Note: the PDK is modified. The flow below ran on ASAP7 with modified .lib files, in which the cells' delays, pin capacitances and power were randomly rescaled. The results are therefore not those of the original ASAP7. The other PDK files (.lef, .gds, wire RC) are unchanged.

`config.mk`:
```
export PLATFORM = asap7
export DESIGN_NAME = stage_execute
export DESIGN_NICKNAME = d
export VERILOG_FILES = /design/src/rtl/stage_execute.sv
export SDC_FILE = /design/constraint.sdc
export NUM_CORES = 2
export LEC_CHECK = 0
export BUFFER_PORTS_ARGS = -buffer_cell BUFx2_ASAP7_75t_R
export CELL_PAD_IN_SITES_DETAIL_PLACEMENT = 1
export CELL_PAD_IN_SITES_GLOBAL_PLACEMENT = 2
export CORE_UTILIZATION = 44
export CORNER = TC
export CTS_BUF_LIST = BUFx4_ASAP7_75t_R
export CTS_CLUSTER_DIAMETER = 5
export CTS_CLUSTER_SIZE = 28
export DETAILED_ROUTE_END_ITERATION = 8
export PLACE_DENSITY_LB_ADDON = 0.1
export SLEW_MARGIN = 20
export SYNTH_ARGS = -nofsm -noshare
export SYNTH_HDL_FRONTEND = slang
export SYNTH_SLANG_ARGS = --single-unit
export TC_NLDM_LIB_FILES = /design/modified/asap7sc7p5t_AO_RVT_TT_nldm_211120.lib /design/modified/asap7sc7p5t_INVBUF_RVT_TT_nldm_220122.lib /design/modified/asap7sc7p5t_OA_RVT_TT_nldm_211120.lib /design/modified/asap7sc7p5t_SIMPLE_RVT_TT_nldm_211120.lib /design/modified/asap7sc7p5t_SEQ_RVT_TT_nldm_220123.lib
```
`constraint.sdc`:
```
# times in ps, capacitances in fF
create_clock -name clk -period 3830 [get_ports clk]
set_input_delay 766 -clock clk [delete_from_list [all_inputs] [get_ports clk]]
set_output_delay 766 -clock clk [all_outputs]
set_load 0.5 [all_outputs]
```
`src/rtl/stage_execute.sv`:
```
// -----------------------------------------------------------------------------
// stage_execute
//
// Vector execute stage feeding stage_writeback. Computes a lane-wise ALU
// result over vecSize lanes of registerSize bits and registers it, together
// with the memory/register-write control fields, into the execute->writeback
// pipeline register. Single-cycle ops issue back-to-back. MUL is an iterative
// shift-add taking one nibble of operand B per cycle (registerSize/4 cycles).
// While it iterates, the stage stalls the upstream decode stage.
//
// Handshake: decode presents an op with in_valid=1. The op is taken on a
// rising edge only when stall=0 and flush=0. While stall=1, decode holds its
// op unchanged, and the stage ignores in_valid and all op inputs. Writeback has
// no backpressure; out_valid=1 marks a real op for exactly one cycle.
//
// Ports:
//   clk, reset            rising-edge clock, asynchronous active-high reset
//   flush                 synchronous kill of the accepted/in-flight op
//   in_valid              decode presents an op this cycle
//   aluOp                 operation code (0 ADD .. 8 PASSB, 9-15 give 0)
//   useImm                operand B = in_imm broadcast to every lane
//   in_writeEnable        memory write request
//   in_writeMemFrom       forwarded to writeback
//   in_writeRegFrom       forwarded to writeback
//   in_imm                immediate
//   srcA, srcB            packed operand vectors, lane l at [l*RS +: RS]
//   stall                 upstream must hold its op (high while MUL iterates)
//   out_valid             writeback registers hold a real op
//   writeEnable           registered write request, 0 whenever out_valid=0
//   writeMemFrom          registered control field
//   writeRegFrom          registered control field
//   imm                   registered immediate
//   aluResult             registered lane-wise result
//   alu_operand1          registered operand A
//   alu_operand2          registered operand B after the useImm mux
//   dbg_state             FSM state (0 = IDLE, 1 = MUL)
// -----------------------------------------------------------------------------
module stage_execute #(
  parameter int vecSize      = 4,
  parameter int registerSize = 16
) (
  input  logic                             clk,
  input  logic                             reset,
  input  logic                             flush,
  input  logic                             in_valid,
  input  logic [3:0]                       aluOp,
  input  logic                             useImm,
  input  logic                             in_writeEnable,
  input  logic                             in_writeMemFrom,
  input  logic [1:0]                       in_writeRegFrom,
  input  logic [registerSize-1:0]          in_imm,
  input  logic [vecSize*registerSize-1:0]  srcA,
  input  logic [vecSize*registerSize-1:0]  srcB,
  output logic                             stall,
  output logic                             out_valid,
  output logic                             writeEnable,
  output logic                             writeMemFrom,
  output logic [1:0]                       writeRegFrom,
  output logic [registerSize-1:0]          imm,
  output logic [vecSize*registerSize-1:0]  aluResult,
  output logic [vecSize*registerSize-1:0]  alu_operand1,
  output logic [vecSize*registerSize-1:0]  alu_operand2,
  output logic                             dbg_state
);

  localparam int W    = registerSize;
  localparam int VW   = vecSize * registerSize;
  localparam int ITER = registerSize / 4;
  localparam int CW   = (ITER > 1) ? $clog2(ITER) : 1;
  localparam logic [CW-1:0] CNT_LAST = CW'(ITER - 1);

  localparam logic [3:0] OP_ADD   = 4'd0;
  localparam logic [3:0] OP_SUB   = 4'd1;
  localparam logic [3:0] OP_AND   = 4'd2;
  localparam logic [3:0] OP_OR    = 4'd3;
  localparam logic [3:0] OP_XOR   = 4'd4;
  localparam logic [3:0] OP_SLL   = 4'd5;
  localparam logic [3:0] OP_SRL   = 4'd6;
  localparam logic [3:0] OP_MUL   = 4'd7;
  localparam logic [3:0] OP_PASSB = 4'd8;

  typedef enum logic {
    S_IDLE = 1'b0,
    S_MUL  = 1'b1
  } state_t;

  state_t state;
  state_t state_nxt;

  // MUL iteration counter and per-lane accumulators
  logic [CW-1:0] cnt;
  logic [VW-1:0] acc;
  logic [VW-1:0] acc_nxt;

  // Operands and control captured when a MUL is accepted
  logic [VW-1:0] a_hold;
  logic [VW-1:0] b_hold;
  logic          we_hold;
  logic          wmf_hold;
  logic [1:0]    wrf_hold;
  logic [W-1:0]  imm_hold;

  // Single-cycle ALU path
  logic [VW-1:0] opb;
  logic [VW-1:0] alu_res;
  logic [W-1:0]  a_l;
  logic [W-1:0]  b_l;
  logic [W-1:0]  r_l;

  // MUL step temporaries
  logic [CW+1:0] sh;
  logic [W-1:0]  part_a;
  logic [3:0]    part_n;

  assign dbg_state = (state == S_MUL);

  // ---------------------------------------------------------------------------
  // FSM: state register
  // ---------------------------------------------------------------------------
  always_ff @(posedge clk or posedge reset) begin
    if (reset) begin
      state <= S_IDLE;
    end else begin
      state <= state_nxt;
    end
  end

  // ---------------------------------------------------------------------------
  // FSM: next state and stall (stall depends on state only)
  // ---------------------------------------------------------------------------
  always_comb begin
    state_nxt = state;
    stall     = 1'b0;
    case (state)
      S_IDLE: begin
        if (in_valid && (aluOp == OP_MUL)) begin
          state_nxt = S_MUL;
        end
      end
      S_MUL: begin
        stall = 1'b1;
        if (cnt == CNT_LAST) begin
          state_nxt = S_IDLE;
        end
      end
      default: state_nxt = S_IDLE;
    endcase
    if (flush) begin
      state_nxt = S_IDLE;
    end
  end

  // ---------------------------------------------------------------------------
  // Lane-wise single-cycle ALU with the useImm operand mux
  // ---------------------------------------------------------------------------
  always_comb begin
    opb     = '0;
    alu_res = '0;
    a_l     = '0;
    b_l     = '0;
    r_l     = '0;
    for (int l = 0; l < vecSize; l++) begin
      a_l = srcA[l*W +: W];
      b_l = useImm ? in_imm : srcB[l*W +: W];
      opb[l*W +: W] = b_l;
      case (aluOp)
        OP_ADD:   r_l = a_l + b_l;
        OP_SUB:   r_l = a_l - b_l;
        OP_AND:   r_l = a_l & b_l;
        OP_OR:    r_l = a_l | b_l;
        OP_XOR:   r_l = a_l ^ b_l;
        OP_SLL:   r_l = a_l << b_l[3:0];
        OP_SRL:   r_l = a_l >> b_l[3:0];
        OP_PASSB: r_l = b_l;
        default:  r_l = '0;  // MUL takes the iterative path; 9-15 give 0
      endcase
      alu_res[l*W +: W] = r_l;
    end
  end

  // ---------------------------------------------------------------------------
  // One shift-add step: acc += (A << 4*cnt) * B[4*cnt+3:4*cnt], mod 2^W
  // ---------------------------------------------------------------------------
  always_comb begin
    acc_nxt = '0;
    sh      = {cnt, 2'b00};
    part_a  = '0;
    part_n  = '0;
    for (int l = 0; l < vecSize; l++) begin
      part_a = a_hold[l*W +: W] << sh;
      part_n = 4'(b_hold[l*W +: W] >> sh);
      acc_nxt[l*W +: W] = acc[l*W +: W] + part_a * {{(W-4){1'b0}}, part_n};
    end
  end

  // ---------------------------------------------------------------------------
  // Pipeline register, MUL holding registers, counter and accumulators
  // ---------------------------------------------------------------------------
  always_ff @(posedge clk or posedge reset) begin
    if (reset) begin
      out_valid    <= 1'b0;
      writeEnable  <= 1'b0;
      writeMemFrom <= 1'b0;
      writeRegFrom <= '0;
      imm          <= '0;
      aluResult    <= '0;
      alu_operand1 <= '0;
      alu_operand2 <= '0;
      cnt          <= '0;
      acc          <= '0;
      a_hold       <= '0;
      b_hold       <= '0;
      we_hold      <= 1'b0;
      wmf_hold     <= 1'b0;
      wrf_hold     <= '0;
      imm_hold     <= '0;
    end else if (flush) begin
      // Kill whatever was accepted or in flight; other fields keep old values.
      out_valid   <= 1'b0;
      writeEnable <= 1'b0;
      cnt         <= '0;
    end else if (state == S_IDLE) begin
      if (in_valid && (aluOp == OP_MUL)) begin
        a_hold      <= srcA;
        b_hold      <= opb;
        we_hold     <= in_writeEnable;
        wmf_hold    <= in_writeMemFrom;
        wrf_hold    <= in_writeRegFrom;
        imm_hold    <= in_imm;
        acc         <= '0;
        cnt         <= '0;
        out_valid   <= 1'b0;
        writeEnable <= 1'b0;
      end else if (in_valid) begin
        out_valid    <= 1'b1;
        writeEnable  <= in_writeEnable;
        writeMemFrom <= in_writeMemFrom;
        writeRegFrom <= in_writeRegFrom;
        imm          <= in_imm;
        aluResult    <= alu_res;
        alu_operand1 <= srcA;
        alu_operand2 <= opb;
      end else begin
        // Bubble: writeEnable cleared so it can never write memory.
        out_valid   <= 1'b0;
        writeEnable <= 1'b0;
      end
    end else begin
      if (cnt == CNT_LAST) begin
        // Final iteration: the result goes straight to the output register.
        out_valid    <= 1'b1;
        writeEnable  <= we_hold;
        writeMemFrom <= wmf_hold;
        writeRegFrom <= wrf_hold;
        imm          <= imm_hold;
        aluResult    <= acc_nxt;
        alu_operand1 <= a_hold;
        alu_operand2 <= b_hold;
        acc          <= acc_nxt;
        cnt          <= '0;
      end else begin
        acc         <= acc_nxt;
        cnt         <= cnt + 1'b1;
        out_valid   <= 1'b0;
        writeEnable <= 1'b0;
      end
    end
  end

endmodule
```
`asap7_excerpts/config.mk`:
```
# From asap7/config.mk (excerpt)
# The design's config.mk overrides what is set with ?=.
export DONT_USE_CELLS          = *x1p*_ASAP7* *xp*_ASAP7*
export DONT_USE_CELLS          += SDF* ICG*
export MIN_ROUTING_LAYER       ?= M2
export MIN_CLK_ROUTING_LAYER   ?= M4
export MAX_ROUTING_LAYER       ?= M7
```
`asap7_excerpts/tech.lef`:
```
# From asap7/lef/asap7_tech_1x_201209.lef (excerpt)
LAYER M1
  TYPE ROUTING ;
  DIRECTION VERTICAL ;
  PITCH 0.036 ;
  WIDTH 0.018 ;
END M1
LAYER M2
  TYPE ROUTING ;
  DIRECTION HORIZONTAL ;
  WIDTH 0.018 ;
  PITCH 0.045 0.036 ;
END M2
LAYER M3
  TYPE ROUTING ;
  DIRECTION VERTICAL ;
  PITCH 0.036 ;
  WIDTH 0.018 ;
END M3
LAYER M4
  TYPE ROUTING ;
  DIRECTION HORIZONTAL ;
  PITCH 0.048 ;
  WIDTH 0.024 ;
END M4
LAYER M5
  TYPE ROUTING ;
  DIRECTION VERTICAL ;
  PITCH 0.048 ;
  WIDTH 0.024 ;
END M5
LAYER M6
  TYPE ROUTING ;
  DIRECTION HORIZONTAL ;
  PITCH 0.064 ;
  WIDTH 0.032 ;
END M6
LAYER M7
  TYPE ROUTING ;
  DIRECTION VERTICAL ;
  PITCH 0.064 ;
  WIDTH 0.032 ;
  TYPE ROUTING ;
  DIRECTION VERTICAL ;
END M7
# From asap7/lef/asap7sc7p5t_28_R_1x_220121a.lef (excerpt)
SITE asap7sc7p5t
  CLASS CORE ;
  SIZE 0.054 BY 0.270 ;
END asap7sc7p5t
```
`asap7_excerpts/setRC.tcl`:
```
# From asap7/setRC.tcl (excerpt)
# kohm/um and fF/um, for estimates until the routed wires are extracted.
set_layer_rc -layer M2 -resistance 4.62311E-02 -capacitance 1.84542E-01
set_layer_rc -layer M3 -resistance 3.63251E-02 -capacitance 1.53955E-01
set_layer_rc -layer M4 -resistance 2.03083E-02 -capacitance 1.89434E-01
set_layer_rc -layer M5 -resistance 1.93005E-02 -capacitance 1.71593E-01
set_layer_rc -layer M6 -resistance 1.18619E-02 -capacitance 1.76146E-01
set_layer_rc -layer M7 -resistance 1.25311E-02 -capacitance 1.47030E-01
set_wire_rc -signal -resistance 3.23151E-02 -capacitance 1.73323E-01
set_wire_rc -clock -resistance 5.13971E-02 -capacitance 1.44549E-01
```
`asap7_excerpts/modified/cells.lib`:
```
/* modified .lib: these are not the original PDK's values */
/* An excerpt, not the whole library; the values are the modified ones that the flow read. It holds,
   for a selection of cell families, the type with the most total area after synthesis. Some cells
   of the worst setup path after layout are included. Some of that path's arcs have their delay
   table, with only the index points near the path's slews and loads. Where several tables fit an
   arc's edges, the slowest sets its delay; tables that set no delay on this path are left out. The
   other tables are samples, cut to their first index points. All files have the units and
   conditions of the first. Other cells, attributes and tables are omitted. */
/* /design/modified/asap7sc7p5t_AO_RVT_TT_nldm_211120.lib (modified) */
library (asap7sc7p5t_AO_RVT_TT_nldm_211120) {
  delay_model : table_lookup;
  capacitive_load_unit (1,ff);
  leakage_power_unit : "1pW";
  time_unit : "1ps";
  voltage_unit : "1V";
  nom_voltage : 0.7;
  lu_table_template (delay_template_7x7_x1) {
    variable_1 : input_net_transition;
    variable_2 : total_output_net_capacitance;
  }
  power_lut_template (power_template_7x7_x1) {
    variable_1 : input_transition_time;
    variable_2 : total_output_net_capacitance;
  }
  cell (AO21x1_ASAP7_75t_R) {
    area : 0.08748;
    leakage_power () {
      value : 286.346;
    }
    pin (Y) {
      direction : output;
      function : "(A1 * A2) + (B)";
      max_capacitance : 46.08;
      internal_power () {
        related_pin : "B";
        when : "(!A1 * !A2)";
        rise_power (power_template_7x7_x1) {
          index_1 ("5, 10");
          index_2 ("0.72, 1.44, 2.88");
          values ( \
            "0.121286, 0.126151, 0.130134", \
            "0.116294, 0.120884, 0.125014" \
          );
        }
      }
    }
    pin (A1) {
      direction : input;
      capacitance : 0.628308;
    }
    pin (A2) {
      direction : input;
      capacitance : 0.644123;
    }
    pin (B) {
      direction : input;
      capacitance : 0.644933;
    }
  }
  cell (AOI221x1_ASAP7_75t_R) {
    area : 0.20412;
    pin (Y) {
      direction : output;
      function : "(!A1 * !B1 * !C) + (!A1 * !B2 * !C) + (!A2 * !B1 * !C) + (!A2 * !B2 * !C)";
      max_capacitance : 46.08;
      timing () {
        related_pin : "A1";
        timing_sense : negative_unate;
        timing_type : combinational;
        when : "(A2 * !B1 * !B2 * !C)";
        cell_fall (delay_template_7x7_x1) {
          index_1 ("10, 20, 40");
          index_2 ("1.44, 2.88, 5.76");
          values ( \
            "18.0637, 25.2191, 39.1355", \
            "20.8008, 27.8605, 41.7703", \
            "26.348, 33.2572, 47.6159" \
          );
        }
      }
    }
    pin (A1) {
      direction : input;
      capacitance : 0.996973;
    }
    pin (A2) {
      direction : input;
      capacitance : 0.944072;
    }
    pin (B1) {
      direction : input;
      capacitance : 0.996615;
    }
    pin (B2) {
      direction : input;
      capacitance : 0.950449;
    }
    pin (C) {
      direction : input;
      capacitance : 0.982257;
    }
  }
}
/* /design/modified/asap7sc7p5t_INVBUF_RVT_TT_nldm_220122.lib (modified) */
library (asap7sc7p5t_INVBUF_RVT_TT_nldm_211120) {
  lu_table_template (delay_template_7x7_x1) {
    variable_1 : input_net_transition;
    variable_2 : total_output_net_capacitance;
  }
  cell (BUFx2_ASAP7_75t_R) {
    area : 0.0729;
    leakage_power () {
      value : 283.766;
    }
    pin (Y) {
      direction : output;
      function : "A";
      max_capacitance : 92.16;
      timing () {
        related_pin : "A";
        timing_sense : positive_unate;
        timing_type : combinational;
        cell_rise (delay_template_7x7_x1) {
          index_1 ("5, 10");
          index_2 ("11.52, 23.04, 46.08, 92.16");
          values ( \
            "27.0637, 43.2908, 75.669, 140.356", \
            "28.3208, 44.5299, 76.9122, 141.6" \
          );
        }
      }
    }
    pin (A) {
      direction : input;
      capacitance : 0.603735;
    }
  }
  cell (INVx1_ASAP7_75t_R) {
    area : 0.04374;
    leakage_power () {
      value : 124.827;
    }
    pin (Y) {
      direction : output;
      function : "!A";
      max_capacitance : 46.08;
      timing () {
        related_pin : "A";
        timing_sense : negative_unate;
        timing_type : combinational;
        cell_fall (delay_template_7x7_x1) {
          index_1 ("40, 80");
          index_2 ("2.88, 5.76");
          values ( \
            "24.5832, 35.049", \
            "33.1966, 47.1425" \
          );
        }
      }
    }
    pin (A) {
      direction : input;
      capacitance : 0.805906;
    }
  }
}
/* /design/modified/asap7sc7p5t_OA_RVT_TT_nldm_211120.lib (modified) */
library (asap7sc7p5t_OA_RVT_TT_nldm_211120) {
  lu_table_template (delay_template_7x7_x1) {
    variable_1 : input_net_transition;
    variable_2 : total_output_net_capacitance;
  }
  cell (OA211x2_ASAP7_75t_R) {
    area : 0.11664;
    leakage_power () {
      value : 226.578;
    }
    pin (Y) {
      direction : output;
      function : "(A1 * B * C) + (A2 * B * C)";
      max_capacitance : 92.16;
      timing () {
        related_pin : "B";
        timing_sense : positive_unate;
        timing_type : combinational;
        when : "(A1 * A2 * C)";
        cell_fall (delay_template_7x7_x1) {
          index_1 ("10, 20, 40");
          index_2 ("1.44, 2.88");
          values ( \
            "21.3645, 23.7093", \
            "23.2788, 25.6122", \
            "27.6821, 29.9847" \
          );
        }
      }
    }
    pin (A1) {
      direction : input;
      capacitance : 0.693091;
    }
    pin (A2) {
      direction : input;
      capacitance : 0.734009;
    }
    pin (B) {
      direction : input;
      capacitance : 0.559213;
    }
    pin (C) {
      direction : input;
      capacitance : 0.574325;
    }
  }
}
/* /design/modified/asap7sc7p5t_SIMPLE_RVT_TT_nldm_211120.lib (modified) */
library (asap7sc7p5t_SIMPLE_RVT_TT_nldm_211120) {
  lu_table_template (delay_template_7x7_x1) {
    variable_1 : input_net_transition;
    variable_2 : total_output_net_capacitance;
  }
  power_lut_template (power_template_7x7_x1) {
    variable_1 : input_transition_time;
    variable_2 : total_output_net_capacitance;
  }
  cell (AND2x2_ASAP7_75t_R) {
    area : 0.08748;
    leakage_power () {
      value : 351.997;
    }
    pin (Y) {
      direction : output;
      function : "(A * B)";
      max_capacitance : 92.16;
      timing () {
        related_pin : "A";
        timing_sense : positive_unate;
        timing_type : combinational;
        cell_fall (delay_template_7x7_x1) {
          index_1 ("160, 320");
          index_2 ("1.44, 2.88");
          values ( \
            "40.3376, 43.0772", \
            "54.2555, 57.3906" \
          );
        }
      }
      internal_power () {
        related_pin : "B";
        rise_power (power_template_7x7_x1) {
          index_1 ("5, 10");
          index_2 ("1.44, 2.88, 5.76");
          values ( \
            "0.150583, 0.157401, 0.164381", \
            "0.147675, 0.154417, 0.161558" \
          );
        }
      }
    }
    pin (A) {
      direction : input;
      capacitance : 0.502659;
    }
    pin (B) {
      direction : input;
      capacitance : 0.547375;
    }
  }
  cell (FAx1_ASAP7_75t_R) {
    area : 0.20412;
    leakage_power () {
      value : 473.181;
    }
    pin (CON) {
      direction : output;
      function : "(!A * !B) + (!A * !CI) + (!B * !CI)";
      max_capacitance : 46.08;
      timing () {
        related_pin : "CI";
        timing_sense : negative_unate;
        timing_type : combinational;
        when : "(A * !B)";
        cell_fall (delay_template_7x7_x1) {
          index_1 ("5, 10");
          index_2 ("2.88, 5.76, 11.52");
          values ( \
            "27.5831, 44.7368, 78.9148", \
            "29.318, 46.4667, 80.5893" \
          );
        }
      }
    }
    pin (SN) {
      direction : output;
      function : "(A * B * !CI) + (A * !B * CI) + (!A * B * CI) + (!A * !B * !CI)";
      max_capacitance : 46.08;
    }
    pin (A) {
      direction : input;
      capacitance : 2.5212;
    }
    pin (B) {
      direction : input;
      capacitance : 2.75546;
    }
    pin (CI) {
      direction : input;
      capacitance : 2.06235;
    }
  }
  cell (NAND2x1_ASAP7_75t_R) {
    area : 0.08748;
    leakage_power () {
      value : 155.1;
    }
    pin (Y) {
      direction : output;
      function : "(!A) + (!B)";
      max_capacitance : 46.08;
      timing () {
        related_pin : "A";
        timing_sense : negative_unate;
        timing_type : combinational;
        cell_rise (delay_template_7x7_x1) {
          index_1 ("5, 10, 20");
          index_2 ("0.72, 1.44");
          values ( \
            "9.85825, 12.6742", \
            "11.4879, 14.3963", \
            "14.9632, 17.8168" \
          );
        }
      }
    }
    pin (A) {
      direction : input;
      capacitance : 1.14861;
    }
    pin (B) {
      direction : input;
      capacitance : 1.14878;
    }
  }
  cell (NOR2x1_ASAP7_75t_R) {
    area : 0.08748;
    leakage_power () {
      value : 111.605;
    }
    pin (Y) {
      direction : output;
      function : "(!A * !B)";
      max_capacitance : 46.08;
      timing () {
        related_pin : "B";
        timing_sense : negative_unate;
        timing_type : combinational;
        cell_rise (delay_template_7x7_x1) {
          index_1 ("5, 10, 20");
          index_2 ("0.72, 1.44");
          values ( \
            "7.48014, 10.1582", \
            "8.83924, 11.5838", \
            "11.1729, 14.4009" \
          );
        }
      }
    }
    pin (A) {
      direction : input;
      capacitance : 1.0314;
    }
    pin (B) {
      direction : input;
      capacitance : 1.0477;
    }
  }
  cell (OR3x1_ASAP7_75t_R) {
    area : 0.08748;
    leakage_power () {
      value : 177.816;
    }
    pin (Y) {
      direction : output;
      function : "(A) + (B) + (C)";
      max_capacitance : 46.08;
      timing () {
        related_pin : "B";
        timing_sense : positive_unate;
        timing_type : combinational;
        cell_fall (delay_template_7x7_x1) {
          index_1 ("5, 10");
          index_2 ("0.72, 1.44, 2.88, 5.76");
          values ( \
            "22.7671, 25.7542, 30.666, 39.2108", \
            "23.7136, 26.6896, 31.618, 40.1611" \
          );
        }
      }
    }
    pin (A) {
      direction : input;
      capacitance : 0.63883;
    }
    pin (B) {
      direction : input;
      capacitance : 0.597307;
    }
    pin (C) {
      direction : input;
      capacitance : 0.597616;
    }
  }
  cell (TIEHIx1_ASAP7_75t_R) {
    area : 0.04374;
    leakage_power () {
      value : 1.33279;
    }
    pin (H) {
      direction : output;
      function : "1";
    }
  }
  cell (XNOR2x1_ASAP7_75t_R) {
    area : 0.17496;
    pin (Y) {
      direction : output;
      function : "(A * B) + (!A * !B)";
      max_capacitance : 46.08;
      timing () {
        related_pin : "A";
        timing_sense : positive_unate;
        timing_type : combinational;
        when : "B";
        cell_fall (delay_template_7x7_x1) {
          index_1 ("10, 20");
          index_2 ("0.72, 1.44, 2.88");
          values ( \
            "11.4412, 12.7565, 15.2386", \
            "13.3717, 14.7196, 17.1997" \
          );
        }
      }
    }
    pin (A) {
      direction : input;
      capacitance : 1.82347;
    }
    pin (B) {
      direction : input;
      capacitance : 1.81962;
    }
  }
  cell (XNOR2x2_ASAP7_75t_R) {
    area : 0.16038;
    leakage_power () {
      value : 413.94;
    }
    pin (Y) {
      direction : output;
      function : "(A * B) + (!A * !B)";
      max_capacitance : 92.16;
    }
    pin (A) {
      direction : input;
      capacitance : 1.16719;
    }
    pin (B) {
      direction : input;
      capacitance : 1.12842;
    }
  }
}
/* /design/modified/asap7sc7p5t_SEQ_RVT_TT_nldm_220123.lib (modified) */
library (asap7sc7p5t_SEQ_RVT_TT_nldm_220123) {
  lu_table_template (delay_template_7x7) {
    variable_1 : input_net_transition;
    variable_2 : total_output_net_capacitance;
  }
  power_lut_template (passive_power_template_7x1) {
    variable_1 : input_transition_time;
  }
  cell (DFFASRHQNx1_ASAP7_75t_R) {
    area : 0.37908;
    leakage_power () {
      value : 354.923;
    }
    pin (QN) {
      direction : output;
      function : "IQN";
      max_capacitance : 46.08;
      timing () {
        related_pin : "CLK";
        timing_sense : non_unate;
        timing_type : rising_edge;
        cell_rise (delay_template_7x7) {
          index_1 ("5, 10, 20");
          index_2 ("0.72, 1.44");
          values ( \
            "49.7474, 54.7784", \
            "51.4204, 56.4497", \
            "54.6751, 59.7213" \
          );
        }
      }
    }
    pin (CLK) {
      direction : input;
      capacitance : 0.490673;
      internal_power () {
        when : "(!D * !RESETN * !SETN * !QN)";
        rise_power (passive_power_template_7x1) {
          index_1 ("5, 10");
          values ( \
            "0.240313, 0.237697" \
          );
        }
      }
    }
    pin (D) {
      direction : input;
      capacitance : 0.59538;
    }
    pin (RESETN) {
      direction : input;
      capacitance : 0.784177;
    }
    pin (SETN) {
      direction : input;
      capacitance : 1.14422;
    }
    ff (IQN,IQNN) {
      clear : "!SETN";
      clocked_on : "CLK";
      next_state : "!D";
      preset : "!RESETN";
    }
  }
}
```
# results with the modified .lib
# ---- The excerpt's cells in the synthesized netlist
# lib_cell count area_um2
set synth_cells_by_type {}
lappend synth_cells_by_type {DFFASRHQNx1 428 162.246}
lappend synth_cells_by_type {AO21x1 813 71.121}
lappend synth_cells_by_type {AND2x2 534 46.714}
lappend synth_cells_by_type {NAND2x1 498 43.565}
lappend synth_cells_by_type {XNOR2x2 234 37.529}
lappend synth_cells_by_type {OA211x2 309 36.042}
lappend synth_cells_by_type {FAx1 159 32.455}
lappend synth_cells_by_type {BUFx2 401 29.233}
lappend synth_cells_by_type {INVx1 592 25.894}
lappend synth_cells_by_type {OR3x1 100 8.748}
lappend synth_cells_by_type {NOR2x1 76 6.648}
lappend synth_cells_by_type {AOI221x1 6 1.225}
lappend synth_cells_by_type {XNOR2x1 6 1.050}
lappend synth_cells_by_type {TIEHIx1 1 0.044}
lappend synth_cells_by_type {{types not in the excerpt (37)} 1104 129.602}
lappend synth_cells_by_type {{all cells} 5261 632.116}

# ---- Cell delays on the worst setup path of the routed design
# With extracted wires. A load is pins plus wire; the timer also models wire resistance, so a delay can differ from the table's value at that load.
dict set report layout_path_start {
  path_type {input port to flip-flop}
  input_arrival_ps 766.0
}
# lib_cell pins edge_in_out input_wire_delay_ps input_slew_ps fanout load_cap_fF arc_delay_ps
set layout_path_arcs {}
lappend layout_path_arcs {BUFx2 {A to Y} {rise to rise} 0.1 0.2 32 32.99 47.9}
lappend layout_path_arcs {INVx3 {A to Y} {rise to fall} 10.8 120.9 2 1.54 16.5}
lappend layout_path_arcs {BUFx3 {A to Y} {fall to fall} 0.1 21.8 51 49.64 39.5}
lappend layout_path_arcs {AO21x1 {A1 to Y} {fall to fall} 25.8 120.9 32 24.56 96.8}
lappend layout_path_arcs {AND2x2 {A to Y} {fall to fall} 12.9 161.7 1 1.06 39.7}
lappend layout_path_arcs {XNOR2x2 {B to Y} {fall to rise} 0.1 10.1 1 2.12 18.4}
lappend layout_path_arcs {FAx1 {CI to CON} {rise to fall} 0.1 9.8 1 2.92 29.4}
lappend layout_path_arcs {FAx1 {B to CON} {fall to rise} 0.3 53.3 2 3.03 55.9}
lappend layout_path_arcs {INVx1 {A to Y} {rise to fall} 0.3 77.6 2 3.96 37.7}
lappend layout_path_arcs {FAx1 {B to CON} {fall to rise} 0.3 45.6 2 2.80 51.4}
lappend layout_path_arcs {MAJx2 {B to Y} {rise to rise} 0.2 72.2 2 1.95 43.9}
lappend layout_path_arcs {AO211x2 {B to Y} {rise to rise} 0.1 16.7 2 1.62 22.9}
lappend layout_path_arcs {AOI221x1 {A1 to Y} {rise to fall} 0.1 12.2 2 1.76 20.2}
lappend layout_path_arcs {AO211x2 {B to Y} {fall to fall} 0.2 29.5 2 1.82 25.5}
lappend layout_path_arcs {OA211x2 {B to Y} {fall to fall} 0.1 10.5 1 0.70 20.2}
lappend layout_path_arcs {OR3x1 {B to Y} {fall to fall} 0.1 7.5 1 1.88 27.7}
lappend layout_path_arcs {XNOR2x1 {A to Y} {fall to fall} 0.1 16.8 1 1.12 13.5}
lappend layout_path_arcs {NOR2x1 {B to Y} {fall to rise} 0.1 8.3 1 0.98 9.3}
lappend layout_path_arcs {OA222x2 {B1 to Y} {rise to rise} 0.1 24.8 1 0.64 20.6}
dict set report layout_path_end {
  arrival_ps 1455.0
  required_time_ps 3894.3
  setup_slack_ps 2439.3
}

# results with the modified .lib
==> impl_metrics.json <==
{
  "status": "finished clean",
  "yosys.area.top_type_share_pct": 25.7,
  "grt_remaining_overflow": 0,
  "place_area_um2": 664,
  "coreArea_um2": 1430,
  "path_clk_slew_ps": 14,
  "portBuffers": 371,
  "io_pins": 372,
  "synth_seq_area_share_pct": 25.7,
  "start_util_pct": 44.2,
  "preCtsSetupSlack_ps": 2378,
  "die_height_um": 39.9,
  "crit_type": "in2reg",
  "end_kind": "flip-flop",
  "grt_max_degree": 108,
  "wl_m2_um": 8580,
  "hold_buffers": 0,
  "ys.flop_type": "DFFASRHQNx1",
  "grt_setup_unrepaired": "no",
  "hp-class": "reg2reg",
  "synth_cells": 5261,
  "fin_area_um2": 679,
  "reg2reg_slack_ps": 2783,
  "seq_area_um2": 162,
  "m3_wirelength_um": 9340,
  "rows": 140,
  "ys_types": 51,
  "final_nets": 6111,
  "timing.final.crit_share_pct": 36.3,
  "netlist_top_cells_count": "AO21x1, INVx1, AND2x2",
  "die-area_um2": 1590,
  "synth.area.top_cells": "DFFASRHQNx1, AO21x1, AND2x2, NAND2x1, XNOR2x2",
  "setup_viol": 0,
  "cts_resized": 0,
  "dr.pass1.iters": 7,
  "numCtsBuffers": 89,
  "cts_post_setup_buffers_inserted": 0,
  "avgSynthCellArea_um2": 0.120,
  "peakVddDrop_uv": 2300,
  "drive_gt1_share_pct": 37.9,
  "fin_util_pct": 47.4,
  "hold_start": "acc[11]$_DFFE_PP0P_",
  "r2r_end": "aluResult[30]$_DFFE_PP0P_",
  "yosys_warnings": 1,
  "fillers": 10200,
  "maxCapViolations": 0,
  "worstHoldEndpoint": "acc[11]$_DFFE_PP0P_",
  "gp_congestion": 0.623,
  "die_w_um": 39.9,
  "p_leak_nw": 921,
  "grt_pass1_wl_um": 30200,
  "wl_per_cell_um": 3.43,
  "cts_max_level": 3,
  "r2r_start": "cnt[1]$_DFFE_PP0P_",
  "grt_use_total_pct": 15.5,
  "critPathLaunchType": "input pin",
  "multi_input_area_um2": 412,
  "finalHoldViolCount": 0,
  "grt_pass1_vias": 46300,
  "cp-startpoint": "useImm",
  "netlist_area_um2": 632,
  "synth_most_common_cell": "AO21x1",
  "drv_slew": 0,
  "ys_ff_latch": 428,
  "drt_first_iter_violations": 1609,
  "cts-root-buf": "BUFx4",
  "period_minus_slack_ps": 1391,
  "wl_m4_um": 2960,
  "tns_ps": 0,
  "synth_top_cell_by_area": "DFFASRHQNx1",
  "finClkSkew_ps": 8.79,
  "clkSinkCount": 428,
  "cts_tree": "done",
  "clockBufferDepth": 3,
  "fin_ws_ps": 2439,
  "syn_to_final_growth_pct": 7.39,
  "cp.arrival_ps": 1455,
  "whs_path_depth": 1,
  "reg2reg_depth": 26,
  "drc": 0,
  "final_antenna_net_count": 0,
  "vias": 53700,
  "clk_latency_ps": 86,
  "viasPerCell": 8.64,
  "timing_worst_slew_pin_value_ps": 319,
  "ys_async_sr_fraction_pct": 100,
  "wirelength_um": 21400,
  "slew_headroom_pct": 0.373,
  "max_freq_mhz": 719,
  "diodes": 0,
  "cp_max_fo": 51,
  "crit_required_ps": 3894,
  "hpwl_um": 16200,
  "power.density_nw_per_um2": 2140
}
-- area by class of cell --
class                      count  share of cell area [%]
clock inverter                64                   0.677
tap                          351                    1.51
tie                          428                    2.76
inverter                     596                    3.87
timing repair buffer         436                    5.04
clock buffer                  99                    1.49
multi-input combinational   3816                    60.8
sequential                   428                    23.9
-- placed cells by master, fill, tap and decap left out, types with 15 or more instances in the layout --
cell         Yosys  layout
XNOR2x2        234     234
MAJx2           79      79
AND2x2         534     534
OR4x1           27      27
FAx1           159     159
OA211x2        309     309
INVx3            0      25
BUFx4            1      99
OR2x2           91      91
XOR2x2          51      51
DFFASRHQNx1    428     428
NOR2x1          76      76
OA21x2         271     271
TIEHIx1          1     428
AO21x1         813     813
NAND2x1        498     498
OR3x1          100     100
INVx1          592     602
BUFx2          401     372
BUFx3            9      48
AO22x1          41      41
OAI21x1         37      37
OA22x2          15      15
AND3x1         143     143
AOI21x1         62      62
AO221x1         90      90
AND4x1          22      22
AO32x1          62      62
-- cell families after synthesis --
| family | after synthesis | synth area share, % |
|---|---|---|
| AO/OA/AOI/OAI | 1774 | 29.8 |
| AND/OR/NAND/NOR | 1513 | 21.2 |
| buffers and inverters | 1016 | 9.08 |
| flip-flops | 428 | 25.7 |
| XOR/XNOR | 291 | 7.40 |
| adder cells (fa/ha/maj) | 238 | 6.77 |
| other | 1 | 0.00692 |
-- flip-flops by register name, indices dropped and copies added (netlist names) --
name	cells
out_valid	1
alu_operand2	64
alu_operand1	64
writeMemFrom	1
writeEnable	1
writeRegFrom	2
acc	64
imm_hold	16
wrf_hold	2
cnt	2
wmf_hold	1
dbg_state	1
imm	16
aluResult	64
we_hold	1
a_hold	64
b_hold	64
-- worst max path at each step --
stage                     cells after the start  slack, ps                         to
final                                        19       2439  aluResult[14]$_DFFE_PP0P_
after global routing                         19       2439  aluResult[14]$_DFFE_PP0P_
after CTS                                    19       2469  aluResult[14]$_DFFE_PP0P_
after detailed placement                     19       2378  aluResult[14]$_DFFE_PP0P_
after global placement                       18       2380  aluResult[14]$_DFFE_PP0P_
after floorplan                               1       1797      a_hold[0]$_DFFE_PP0P_
-- per-stage QoR --
step	hold slack [ps]	total power, mW	std cells
after floorplan	52.1	1.24	5688
after global placement	53.4	1.33	6046
after detailed placement	53.9	1.33	6052
after CTS	53.5	1.45	6215
after global routing	54.5	1.50	6218
final	53.6	1.45	6218
-- critical path: stages --
cell      delay (ps)
BUFx2             48
INVx3             17
BUFx3             39
AO21x1            97
AND2x2            40
XNOR2x2           18
FAx1              29
FAx1              56
INVx1             38
FAx1              51
MAJx2             44
AO211x2           23
AOI221x1          20
AO211x2           26
OA211x2           20
OR3x1             28
XNOR2x1           13
NOR2x1             9
OA222x2           21
-- per-layer routing --
metal	part of all wire (%)	vias to the layer above	global-route usage, %
M6	0.023	0	0
M1	-	18200	-
M7	0	-	0
M4	14	410	5.71
M2	40	31100	40.4
M5	2.2	4	2.40
M3	44	4060	28.0
-- power breakdown --
part | internal (mW) | switching (mW) | total (mW)
registers | 0.132 | 0.0229 | 0.155
clock network | 0.0465 | 0.0693 | 0.116
logic | 0.642 | 0.540 | 1.18
Power figures use the tool's default switching activity.
